==> src/rtl/sha_last_pipelined_nonce_scheduler_pkg.sv <==
// Shared definitions for the double-SHA-256 nonce scheduler.
package sha_last_pipelined_nonce_scheduler_pkg;

  // Scheduler phases: waiting for work, issuing nonces, draining the pipe, reporting.
  typedef enum logic [1:0] {
    IDLE  = 2'd0,
    ISSUE = 2'd1,
    DRAIN = 2'd2,
    DONE  = 2'd3
  } SchedState;

  // Stage count of the super-pipelined core through the last pad/hash stage.
  localparam int unsigned DEFAULT_PIPE_DEPTH = 134;

endpackage

==> src/rtl/sha_last_pipelined_nonce_scheduler.sv <==
// Nonce scheduler at the head of the double-SHA-256 pipeline: accepts one work
// unit, issues one nonce per cycle, then waits out the pipeline drain.
module sha_last_pipelined_nonce_scheduler
  import sha_last_pipelined_nonce_scheduler_pkg::*;
#(
  parameter int unsigned PIPE_DEPTH = DEFAULT_PIPE_DEPTH
) (
  input  logic        clk,
  input  logic        rst,
  input  logic        work_valid_i,
  output logic        work_ready_o,
  input  logic [31:0] nonce_start_i,
  input  logic [31:0] nonce_count_i,
  input  logic        hold_i,
  input  logic        abort_i,
  output logic        valid_o,
  output logic        newblock_o,
  output logic [31:0] nonce_o,
  output logic        busy_o,
  output logic        done_o
);

  localparam int unsigned           DRAIN_W    = $clog2(PIPE_DEPTH + 1);
  localparam logic [DRAIN_W-1:0]    DRAIN_LOAD = DRAIN_W'(PIPE_DEPTH);
  localparam logic [DRAIN_W-1:0]    DRAIN_ONE  = DRAIN_W'(1);

  SchedState           state_q, state_d;
  logic [31:0]         cur_q, cur_d;
  logic [31:0]         rem_q, rem_d;
  logic [DRAIN_W-1:0]  drain_q, drain_d;
  logic                pend_q, pend_d;
  logic                valid_q, valid_d;
  logic                newblock_q, newblock_d;
  logic [31:0]         nonce_q, nonce_d;
  logic                done_q, done_d;

  logic                load;
  logic                cont;
  logic                issue;
  logic [31:0]         src_cur;
  logic [31:0]         src_rem;
  logic                src_pend;

  // State and datapath registers with asynchronous active-low reset.
  always_ff @(posedge clk or negedge rst) begin
    if (!rst) begin
      state_q    <= IDLE;
      cur_q      <= '0;
      rem_q      <= '0;
      drain_q    <= '0;
      pend_q     <= 1'b0;
      valid_q    <= 1'b0;
      newblock_q <= 1'b0;
      nonce_q    <= '0;
      done_q     <= 1'b0;
    end else begin
      state_q    <= state_d;
      cur_q      <= cur_d;
      rem_q      <= rem_d;
      drain_q    <= drain_d;
      pend_q     <= pend_d;
      valid_q    <= valid_d;
      newblock_q <= newblock_d;
      nonce_q    <= nonce_d;
      done_q     <= done_d;
    end
  end

  // Next-state logic and drain countdown.
  always_comb begin
    state_d = state_q;
    drain_d = drain_q;
    unique case (state_q)
      IDLE: begin
        if (work_valid_i) begin
          state_d = (nonce_count_i == '0) ? DONE : ISSUE;
        end
      end
      ISSUE: begin
        // rem_q counts nonces still to issue, so zero here means the final
        // issue is already on valid_o; an abort in the same cycle is identical.
        if (rem_q == '0 || abort_i) begin
          state_d = DRAIN;
          drain_d = DRAIN_LOAD;
        end
      end
      DRAIN: begin
        if (drain_q <= DRAIN_ONE) begin
          state_d = DONE;
        end else begin
          drain_d = drain_q - DRAIN_ONE;
        end
      end
      DONE: begin
        state_d = IDLE;
      end
      default: state_d = IDLE;
    endcase
    done_d = (state_d == DONE);
  end

  // Nonce issue: the registered outputs of cycle t+1 are decided from hold_i of cycle t.
  always_comb begin
    load     = (state_q == IDLE) && work_valid_i && (nonce_count_i != '0);
    cont     = (state_q == ISSUE) && (rem_q != '0) && !abort_i;
    issue    = (load || cont) && !hold_i;
    src_cur  = load ? nonce_start_i : cur_q;
    src_rem  = load ? nonce_count_i : rem_q;
    src_pend = load || pend_q;

    cur_d      = src_cur;
    rem_d      = src_rem;
    pend_d     = src_pend;
    valid_d    = 1'b0;
    newblock_d = 1'b0;
    nonce_d    = nonce_q;
    if (issue) begin
      valid_d    = 1'b1;
      nonce_d    = src_cur;
      newblock_d = src_pend;
      cur_d      = src_cur + 32'd1;
      rem_d      = src_rem - 32'd1;
      pend_d     = 1'b0;
    end
  end

  // Output decode from the state register and registered issue signals.
  always_comb begin
    work_ready_o = (state_q == IDLE);
    busy_o       = (state_q == ISSUE) || (state_q == DRAIN);
    valid_o      = valid_q;
    newblock_o   = newblock_q;
    nonce_o      = nonce_q;
    done_o       = done_q;
  end

endmodule

==> config.mk <==
export PLATFORM = ihp-sg13g2
export DESIGN_NAME = sha_last_pipelined_nonce_scheduler
export DESIGN_NICKNAME = d
export VERILOG_FILES = /design/src/rtl/sha_last_pipelined_nonce_scheduler_pkg.sv /design/src/rtl/sha_last_pipelined_nonce_scheduler.sv
export SDC_FILE = /design/constraint.sdc
export NUM_CORES = 1
export LEC_CHECK = 0
export BUFFER_PORTS_ARGS = -buffer_cell sg13g2_buf_2
export CAP_MARGIN = 20
export CORE_MARGIN = 20
export CORE_UTILIZATION = 64
export CTS_CLUSTER_DIAMETER = 80
export DETAILED_ROUTE_END_ITERATION = 6
export PLACE_DENSITY = 0.89
export RECOVER_POWER = 100
export SYNTH_ARGS = -nofsm -noshare
export SYNTH_HDL_FRONTEND = slang
export SYNTH_SLANG_ARGS = --single-unit
==> constraint.sdc <==
create_clock -name clk -period 3.8 [get_ports clk]
set_clock_uncertainty 0.2 [all_clocks]
set_input_delay 1.14 -clock clk [delete_from_list [all_inputs] [get_ports clk]]
set_output_delay 1.14 -clock clk [all_outputs]
set_load 0.005 [all_outputs]
== Yosys cells after proc, flatten, opt, wreduce, memory -nomap -nowiden ==
Index checks and enable logic that the tools add are counted.
W data, S select, Z words.

* Flip-flop bits (word level): 110
* Bits of input ports: 69
* Output and inout port bits: 37
* Word-level logic and storage cells: 52

* Add/sub/neg operators: 3
* $lt $le $gt $ge: 1
* Equal/unequal tests: 6
* Muxes and demuxes: 15
* Reductions and logical operators: 18

{| class="wikitable"
|+ Operator list
! kind !! count
|-
| $mux W32 || 4
|-
| $logic_not A32 Y1 || 2
|-
| $reduce_bool A32 Y1 || 2
|-
| $add A32 B1 Y32 const B || 1
|-
| $sub A32 B1 Y32 const B || 1
|-
| $mux W8 || 2
|-
| $pmux W8 S2 || 1
|-
| $le A8 B1 Y1 const B || 1
|-
| $mux W2 || 4
|-
| $pmux W2 S4 || 1
|-
| $sub A8 B1 Y8 const B || 1
|-
| $eq A2 B2 Y1 const B || 3
|-
| $logic_and A1 B1 Y1 || 5
|-
| $logic_or A1 B1 Y1 || 4
|-
| $ne A2 B2 Y1 const B || 2
|-
| $mux W1 || 3
|-
| $reduce_and A3 Y1 || 1
|-
| $eq A2 B1 Y1 const B || 1
|-
| $logic_not A1 Y1 || 2
|-
| $logic_not A2 Y1 || 1
|-
| $reduce_bool A2 Y1 || 1
|}

== Logic depth before layout (Yosys ltp) ==
Gate-level depths: netlist of the first run.

* Depth after elaboration: 6
* Gate-level depth with buffers: 14
* Depth with buffers taken out: 7

== Least setup slack after synthesis of the first run ==
Ideal clock, no wire load.

* Path kind: input to register
* From: input port nonce_count_i[14]
* To: register rem_q[23]
* Arrival time: 2.693 ns
* Required time: 3.476 ns
* Slack: 0.783 ns
* Stages: 11
* Cells stage by stage: nor4_2 -> and4_1 -> buf_8 -> nand4_1 -> buf_4 -> mux2_1 -> buf_4 -> buf_16 -> nor4_2 -> a21oi_1 -> or4_1

* Word-level cells in the longest chain between the ends: 5
* Elaborated cells between the ends (all ways): 7

{| class="wikitable"
|+ Ends and longest elaborated chain
! item !! RTL line !! text
|-
| start, declared || sha_last_pipelined_nonce_scheduler.sv:13 || <nowiki>input logic [31:0] nonce_count_i,</nowiki>
|-
| $reduce_bool A32 Y1 || sha_last_pipelined_nonce_scheduler.sv:104 || <nowiki>load = (state_q == IDLE) && work_valid_i && (nonce_count_i != '0);</nowiki>
|-
| $logic_and A1 B1 Y1 || sha_last_pipelined_nonce_scheduler.sv:104 ||
|-
| $mux W32 / $logic_or A1 B1 Y1 (equally long branches) || sha_last_pipelined_nonce_scheduler.sv:108, sha_last_pipelined_nonce_scheduler.sv:106 ||
|-
| $sub A32 B1 Y32 / $logic_and A1 B1 Y1 (equally long branches) || sha_last_pipelined_nonce_scheduler.sv:122, sha_last_pipelined_nonce_scheduler.sv:106 ||
|-
| $mux W32 * || sha_last_pipelined_nonce_scheduler.sv:117 || <nowiki>if (issue) begin</nowiki>
|-
| via rem_d[23] || sha_last_pipelined_nonce_scheduler.sv:29 || <nowiki>logic [31:0] rem_q, rem_d;</nowiki>
|-
| end signal, assigned || sha_last_pipelined_nonce_scheduler.sv:59 || <nowiki>rem_q <= rem_d;</nowiki>
|-
| end, declared || sha_last_pipelined_nonce_scheduler.sv:29 ||
|}

The timed path passes the listed nets; every way through them passes the cells marked *.
A chain may end at the register's enable or synchronous reset.

== Worst setup path after layout of the first run ==
* From: input port nonce_count_i[14]
* To: register rem_q[7]

* Word-level cells in the longest chain between the ends: 5
* Elaborated cells between the ends (all ways): 7

{| class="wikitable"
|+ Ends and longest elaborated chain
! item !! RTL line
|-
| $reduce_bool A32 Y1 * || sha_last_pipelined_nonce_scheduler.sv:104
|-
| $logic_and A1 B1 Y1 * || sha_last_pipelined_nonce_scheduler.sv:104
|-
| $mux W32 / $logic_or A1 B1 Y1 (equally long branches) || sha_last_pipelined_nonce_scheduler.sv:108, sha_last_pipelined_nonce_scheduler.sv:106
|-
| $sub A32 B1 Y32 / $logic_and A1 B1 Y1 (equally long branches) || sha_last_pipelined_nonce_scheduler.sv:122, sha_last_pipelined_nonce_scheduler.sv:106
|-
| $mux W32 * || sha_last_pipelined_nonce_scheduler.sv:117
|-
| via rem_d[7] || sha_last_pipelined_nonce_scheduler.sv:29
|}

Marks and branches as above.

==> summary.txt, run 1 <==
======================================================================================
Result of the run                                                         finished with violations
Violated checks                                                           max-fanout violations
Data required time at the worst endpoint                                       3770 ps
Leakage power summed over all cells                                             414 nW
Tap cell count                                                                       0
Gr ovfl total                                                                        0
Mapped Cells                                                                       844
Sequence of cells on the critical path                                    buf_1 > nor4_1 > and4_1 > nand4_1 > buf_1 > nand2_1 > buf_1 > buf_1 > buf_1 > mux2_1 > xor2_1
Number of detailed-routing iterations run before antenna repair                      5
Comb power frac                                                                  0.027
Buffers inserted during post-CTS setup optimization                                  0
Initial standard-cell utilization of the core                                    0.659
Total power per unit cell area                                             174 nW/um^2
Largest net degree at the start of global routing                                   17
Syn nets                                                                           913
Kind of cell adding the most delay to the critical path                   simple AND/OR/NAND/NOR gates
Most common flop cell mapped by yosys                                     sg13g2_dfrbpq_1
Post-placement cell area                                                  14,100 sq um
Max-slew violation total from the final report                                       0
Final hold vios                                                                      0
Boundary pin count                                                                 106
Critical path class                                                       primary input to flip-flop
CTS max path bufs                                                                    2
Buffering stage count on the worst path with inverters included                      5
Cells taking the most area after synthesis                                sg13g2_dfrbpq_1 41%, sg13g2_mux2_1 7.2%, sg13g2_o21ai_1 4.3%, sg13g2_a21o_1 4.0%, sg13g2_nor2_1 3.6%
Most used cell, CP                                                        sg13g2_buf_1
Vias in the first global route                                                   6,906
Final period utilization                                                         0.894
Number of DRC markers in iteration 0                                               474
Wire length after detailed routing                                           27,700 um
Pins over their fanout limit                                                         1
Rel. slew slack                                                                  0.805
Switching share of total power                                                   0.144
Clock tree from TritonCTS                                                         done
Die Ht                                                                          183 um
Endpoint kind of the worst setup timing path                                 flip-flop
Die span in x                                                                   183 um
Wire length per cell after detailed routing                                    28.2 um
Fraction of final layout cells sized beyond drive strength 1                    0.0918
Weighted congestion reported at the end of routability-driven placement          0.538
Count of placed standard cells in the final layout, fillers left out               980
Detail Route Antenna Nets                                                            0
Share of synthesized area occupied by flip-flops and latches                     0.409
Detailed-route vias per instance                                                  6.99
Total Neg Setup Slack                                                             0 ps
Number of instances in the placed design                                           961
Post-route DRC violation count                                                       0
Time the worst path needs with I/O delays and setup                            3400 ps
Aggregate global-route resource usage                                            0.111
Maximum operating frequency                                                    294 MHz
Syn. warnings                                                                        1
Flop and latch count out of synthesis                                              110
Full die area                                                             33,700 sq um
Placement Setup Slack                                                           351 ps
Buffers added on ports                                                             105
Type of element launching the critical path                               primary input
Insertion delay of the later-clocked pin in the worst-skew pair                 300 ps
Worst IR drop on VDD                                                           4.47 mV
Clk sink count                                                                     110
Number of rows in the core area                                                     37
Cell type contributing the most total cell area after synthesis           sg13g2_dfrbpq_1
NumNets Final                                                                    1,049
Class of the most critical hold timing path                               flip-flop to flip-flop
R2R setup slack                                                                1230 ps
Antenna violations before repair                                                     0
Post-synth top cells                                                      110 x sg13g2_dfrbpq_1, 65 x sg13g2_nor2_1, 62 x sg13g2_o21ai_1
CP max stage delay                                                              360 ps
Post-route cell area                                                      14,800 sq um
Relative contribution of the clock network to total power                        0.373
Finish-stage setup viols                                                             0
Relative contribution of sequential cells to total power                         0.600
Transition time at the pin with the least slew margin                           488 ps
CP Max Fanout                                                                        8
Final Worst Setup Slack                                                         402 ps
Hold-fix buffers, CTS                                                                0
Slowest cell on crit path                                                 sg13g2_nor4_1
P_sw                                                                          0.372 mW
Total of max-cap violations                                                          0
Synthesized area per cell                                                   15.6 sq um
Area share of the largest cell type after synthesis                              0.409
Internal Dissipation                                                           2.20 mW
Post-synth design cell area                                               13,200 sq um
Clock slew at the register clock pins of the worst setup and hold paths          30 ps
Antenna cells                                                                        0
Most repeated cell in the gate-level netlist after synthesis              sg13g2_dfrbpq_1
Std-Cell Core Area                                                        20,000 sq um
Final HPWL from detailed placement                                           21,400 um
Area growth from synthesis to layout                                             12.0%
Number of vias after detailed routing                                            6,847
Clk root buf                                                              sg13g2_buf_8
TritonCTS buffer count                                                              17
Number of H-tree levels                                                              4
Global-route wire length before repair                                       44,000 um
Unique cell type count in the Yosys netlist                                         32
Arrival time at the worst endpoint                                             3370 ps
CTS-repair resized insts                                                             0
Unrepaired setup endpoints after global routing                                     no
======================================================================================
## worst register-to-register path, stage delays in order (launching register included)
cell and delay [ps]:
sg13g2_dfrbpq_1 190, sg13g2_nor2_1 210, sg13g2_and2_1 240, sg13g2_buf_1 170, sg13g2_buf_1 200, sg13g2_and4_1 210, sg13g2_a221oi_1 100, sg13g2_nor4_1 370
sg13g2_buf_1 240, sg13g2_a21oi_1 100, sg13g2_or4_1 210
## power by group through the flow
stage	Combinational [mW]	Clock (mW)	Sequential (mW)
2_1_floorplan	0.0109	0	1.56
3_3_place_gp	0.0688	0	1.56
3_5_place_dp	0.0706	0	1.56
4_1_cts	0.0708	0.969	1.54
5_1_grt	0.0769	1.01	1.54
6_report	0.0706	0.958	1.54
## cells by family after synthesis
family,after synthesis,synth area share
XOR/XNOR,40,0.0441
flip-flops,110,0.409
AND/OR/NAND/NOR,373,0.280
multiplexers,52,0.0716
AO/OA/AOI/OAI,171,0.136
buffers and inverters,98,0.0599
## per-layer routing
| metal | wire, um | share of wire | global-route usage | vias up |
|---|---|---|---|---|
| Metal3 | 12300 | 0.44 | 0.176 | 311 |
| Metal2 | 13700 | 0.50 | 0.276 | 3138 |
| Metal4 | 1630 | 0.059 | 0.00389 | 5 |
| Metal5 | 46 | 0.0017 | 0 | - |
| Metal1 | - | - | - | 3393 |
## per-stage QoR
step,total power [mW],hold WS [ps],util
2_1_floorplan,1.57,70.1,-
3_3_place_gp,1.63,79.4,0.705
3_5_place_dp,1.63,84.2,0.705
4_1_cts,2.58,102,0.743
5_1_grt,2.63,120,0.738
6_report,2.57,99.5,0.738
## final cells by class
class / count / area (sq um)
clock buffers: 17 / 749
clock inverters: 2 / 10.9
fillers: 911 / 5250
inverters: 29 / 158
multi-input cells: 636 / 6980
flip-flops and latches: 110 / 5390
repair buffers: 186 / 1470
## cells in the final DEF, fill, tap and decap left out, types with 3 or more instances in the layout
cell type	instances
sg13g2_a21o_1	41
sg13g2_a21oi_1	48
sg13g2_a221oi_1	15
sg13g2_a22oi_1	5
sg13g2_and2_1	32
sg13g2_and3_1	15
sg13g2_and4_1	9
sg13g2_buf_1	119
sg13g2_buf_16	16
sg13g2_buf_2	67
sg13g2_dfrbpq_1	110
sg13g2_inv_1	31
sg13g2_mux2_1	52
sg13g2_nand2_1	61
sg13g2_nand2b_1	6
sg13g2_nand3_1	32
sg13g2_nand3b_1	3
sg13g2_nand4_1	34
sg13g2_nor2_1	65
sg13g2_nor2b_1	5
sg13g2_nor3_1	23
sg13g2_nor4_1	24
sg13g2_nor4_2	6
sg13g2_o21ai_1	62
sg13g2_or2_1	14
sg13g2_or3_1	13
sg13g2_or4_1	31
sg13g2_xnor2_1	20
sg13g2_xor2_1	20
## path summary, 6_finish.rpt
path / startpoint / to / cells after the start
setup / recovery: nonce_count_i[14] / rem_q[7]$_DFF_PN0_ / 11
hold reg to reg: nonce_o[16]$_DFFE_PN0P_ / nonce_o[16]$_DFFE_PN0P_ / 2
max in group asynchronous: rst / nonce_o[26]$_DFFE_PN0P_ / 5
setup reg to reg: state_q[1]$_DFF_PN0_ / cur_q[26]$_DFF_PN0_ / 10
min in group asynchronous: rst / cur_q[21]$_DFF_PN0_ / 1
hold / removal: nonce_o[16]$_DFFE_PN0P_ / nonce_o[16]$_DFFE_PN0P_ / 2
## registers in the layout, summed over array words and instances, names as in the netlist
signal,cells
cur_q,32
nonce_o,32
rem_q,32
drain_q,8
state_q,2
done_o,1
newblock_o,1
pend_q,1
valid_o,1
No activity file was read; power rests on OpenSTA's default activity.
==> run 2, diff against run 1 <==
--- a/config.mk
+++ b/config.mk
@@ -11,7 +11,7 @@
 export CORE_UTILIZATION = 64
 export CTS_CLUSTER_DIAMETER = 80
 export DETAILED_ROUTE_END_ITERATION = 6
-export PLACE_DENSITY = 0.89
+export PLACE_DENSITY = 0.95
 export RECOVER_POWER = 100
 export SYNTH_ARGS = -nofsm -noshare
 export SYNTH_HDL_FRONTEND = slang
==> run 2 against run 1 <==
- the run still ends with max-fanout violations unresolved
- routed wire length increased by 6.5%
- total power increased by 0.11%
- die area unchanged
- non-clock buffer count increased by 2
- maximum frequency decreased by 1.9%
- global-route usage increased by 0.53 points
- highest routed layer unchanged
==> summary.txt, run 2 (same netlist as run 1, synthesis figures left out) <==
======================================================================================
Largest net degree at the start of global routing                                   17   unchanged
Clk root buf                                                              sg13g2_buf_8
Total power per unit cell area                                             174 nW/um^2   about the same
Die Ht                                                                          183 um   unchanged
Final period utilization                                                         0.911   +0.0172
CTS max path bufs                                                                    2   unchanged
Final HPWL from detailed placement                                           22,200 um   +3.6%
Die span in x                                                                   183 um   unchanged
Internal Dissipation                                                           2.20 mW   about the same
Relative contribution of sequential cells to total power                         0.599   about the same
Hold-fix buffers, CTS                                                                0   unchanged
NumNets Final                                                                    1,051   +0.19%
Weighted congestion reported at the end of routability-driven placement          0.530   -1.5%
Detailed-route vias per instance                                                  7.30   +4.4%
Clock tree from TritonCTS                                                         done
Initial standard-cell utilization of the core                                    0.659   unchanged
Violated checks                                                           max-fanout violations
Finish-stage setup viols                                                             0   unchanged
Number of H-tree levels                                                              4   unchanged
Vias in the first global route                                                   6,777   -1.9%
Comb power frac                                                                  0.028   about the same
P_sw                                                                          0.374 mW   +0.77%
Post-route DRC violation count                                                       0   unchanged
Most common cell after layout, fill and taps aside                        sg13g2_buf_1
Wire length per cell after detailed routing                                    30.0 um   +6.3%
Arrival time at the worst endpoint                                             3430 ps   +60 ps
Max-slew violation total from the final report                                       0   unchanged
Count of placed standard cells in the final layout, fillers left out               982   +0.20%
Endpoint kind of the worst setup timing path                                 flip-flop
Antenna violations before repair                                                     0   unchanged
Result of the run                                                         finished with violations
Pins over their fanout limit                                                         1   unchanged
Critical path class                                                       primary input to flip-flop
Std-Cell Core Area                                                        20,000 sq um   unchanged
Type of element launching the critical path                               primary input
Transition time at the pin with the least slew margin                           709 ps   +221 ps
Buffers inserted during post-CTS setup optimization                                  0   unchanged
Switching share of total power                                                   0.145   +0.000954
Aggregate global-route resource usage                                            0.116   +0.00526
Kind of cell adding the most delay to the critical path                   simple AND/OR/NAND/NOR gates
Wire length after detailed routing                                           29,500 um   +6.5%
Buffering stage count on the worst path with inverters included                      4   -1
Slowest cell on crit path                                                 sg13g2_nor4_1
Number of rows in the core area                                                     37   unchanged
Buffers added on ports                                                             105   unchanged
Rel. slew slack                                                                  0.717   -0.0883
Commonest non-fill, non-tap cells in the layout                           118 x sg13g2_buf_1, 110 x sg13g2_dfrbpq_1, 70 x sg13g2_buf_2, 65 x sg13g2_nor2_1, 62 x sg13g2_o21ai_1
Area growth from synthesis to layout                                             12.1%
Tap cell count                                                                       0   unchanged
Sequence of cells on the critical path                                    buf_2 > or4_1 > nor4_1 > nand4_1 > buf_1 > buf_1 > a221oi_1 > or4_1 > buf_1 > nor4_1 > or4_1
Leakage power summed over all cells                                             430 nW   +4.0%
Final hold vios                                                                      0   unchanged
TritonCTS buffer count                                                              17   unchanged
Data required time at the worst endpoint                                       3770 ps   about the same
Number of DRC markers in iteration 0                                               544   +15%
CP max stage delay                                                              360 ps   about the same
Worst IR drop on VDD                                                           4.40 mV   -1.4%
Detail Route Antenna Nets                                                            0   unchanged
Boundary pin count                                                                 106   unchanged
CTS-repair resized insts                                                             0   unchanged
Number of detailed-routing iterations run before antenna repair                      6   +1
Total of max-cap violations                                                          0   unchanged
Insertion delay of the later-clocked pin in the worst-skew pair                 300 ps   about the same
Full die area                                                             33,700 sq um   unchanged
Clock slew at the register clock pins of the worst setup and hold paths          30 ps   about the same
Fraction of final layout cells sized beyond drive strength 1                    0.0947   +0.00287
Global-route wire length before repair                                       46,100 um   +4.8%
CP Max Fanout                                                                        8   unchanged
Number of instances in the placed design                                           963   +0.21%
Gr ovfl total                                                                        0   unchanged
Unrepaired setup endpoints after global routing                                     no
Antenna cells                                                                        0   unchanged
Class of the most critical hold timing path                               flip-flop to flip-flop
Relative contribution of the clock network to total power                        0.373   about the same
Maximum operating frequency                                                    289 MHz   -1.9%
Total Neg Setup Slack                                                             0 ps   unchanged
Clk sink count                                                                     110   unchanged
Time the worst path needs with I/O delays and setup                            3460 ps   +65.3 ps
Number of vias after detailed routing                                            7,166   +4.7%
======================================================================================
-- run 2: cell count changes in the layout (fill, tap and decap cells not counted) --
cell / previous run / this run
sg13g2_buf_1: 119 / 118
sg13g2_nor4_2: 6 / 5
sg13g2_nor3_1: 23 / 22
sg13g2_nor3_2: 0 / 1
sg13g2_nor4_1: 24 / 25
sg13g2_buf_2: 67 / 70
-- run 2: power by group through the flow --
stage | Sequential (mW) | Combinational, mW | Clock (mW)
floorplan | 1.56 | 0.0109 | 0
global placement | 1.56 | 0.0676 | 0
detailed placement | 1.56 | 0.0689 | 0
CTS | 1.54 | 0.0702 | 0.967
global route | 1.54 | 0.0769 | 1.00
finish | 1.54 | 0.0710 | 0.961
-- run 2: worst min-delay path, cell delays in order (launching register included) --
cell             delay [ps]
sg13g2_dfrbpq_1         170
sg13g2_o21ai_1           40
sg13g2_nand2_1           50
-- run 2: final timing paths --
path	from	to	slack (ps)	cells past startpoint
worst max-delay path	nonce_count_i[25]	cur_q[27]$_DFF_PN0_	340	11
min in group asynchronous	rst	nonce_o[10]$_DFFE_PN0P_	980	1
max in group asynchronous	rst	cur_q[14]$_DFF_PN0_	1660	4
worst max register to register	rem_q[12]$_DFF_PN0_	nonce_o[10]$_DFFE_PN0P_	1220	9
worst min register to register	drain_q[7]$_DFFE_PN0P_	drain_q[7]$_DFFE_PN0P_	100	2
worst min-delay path	drain_q[7]$_DFFE_PN0P_	drain_q[7]$_DFFE_PN0P_	100	2
-- run 2: cell type report --
class,instances,area (sq um)
Fill cell,823,5230
Inverter,29,158
Clock inverter,2,10.9
Multi-Input combinational cell,636,6980
Timing Repair Buffer,188,1490
Clock buffer,17,749
Sequential cell,110,5390
-- run 2: per-stage QoR --
| stage | worst slack (ps) | hold slack (ps) | area, sq um | power, mW | utilization |
|---|---|---|---|---|---|
| after floorplan | 783 | 70.1 | 13200 | 1.57 | - |
| after global placement | 414 | 72.7 | 14100 | 1.62 | 0.706 |
| after detailed placement | 313 | 84.5 | 14100 | 1.63 | 0.706 |
| after CTS | 587 | 93.6 | 14900 | 2.58 | 0.744 |
| after global routing | 206 | 108 | 14800 | 2.62 | 0.739 |
| final | 337 | 100 | 14800 | 2.57 | 0.739 |
-- run 2: metal layers --
layer	track usage	wire length, um
Metal2	0.303	14300
Metal3	0.173	12600
Metal4	0.00509	2500
Metal5	0	32
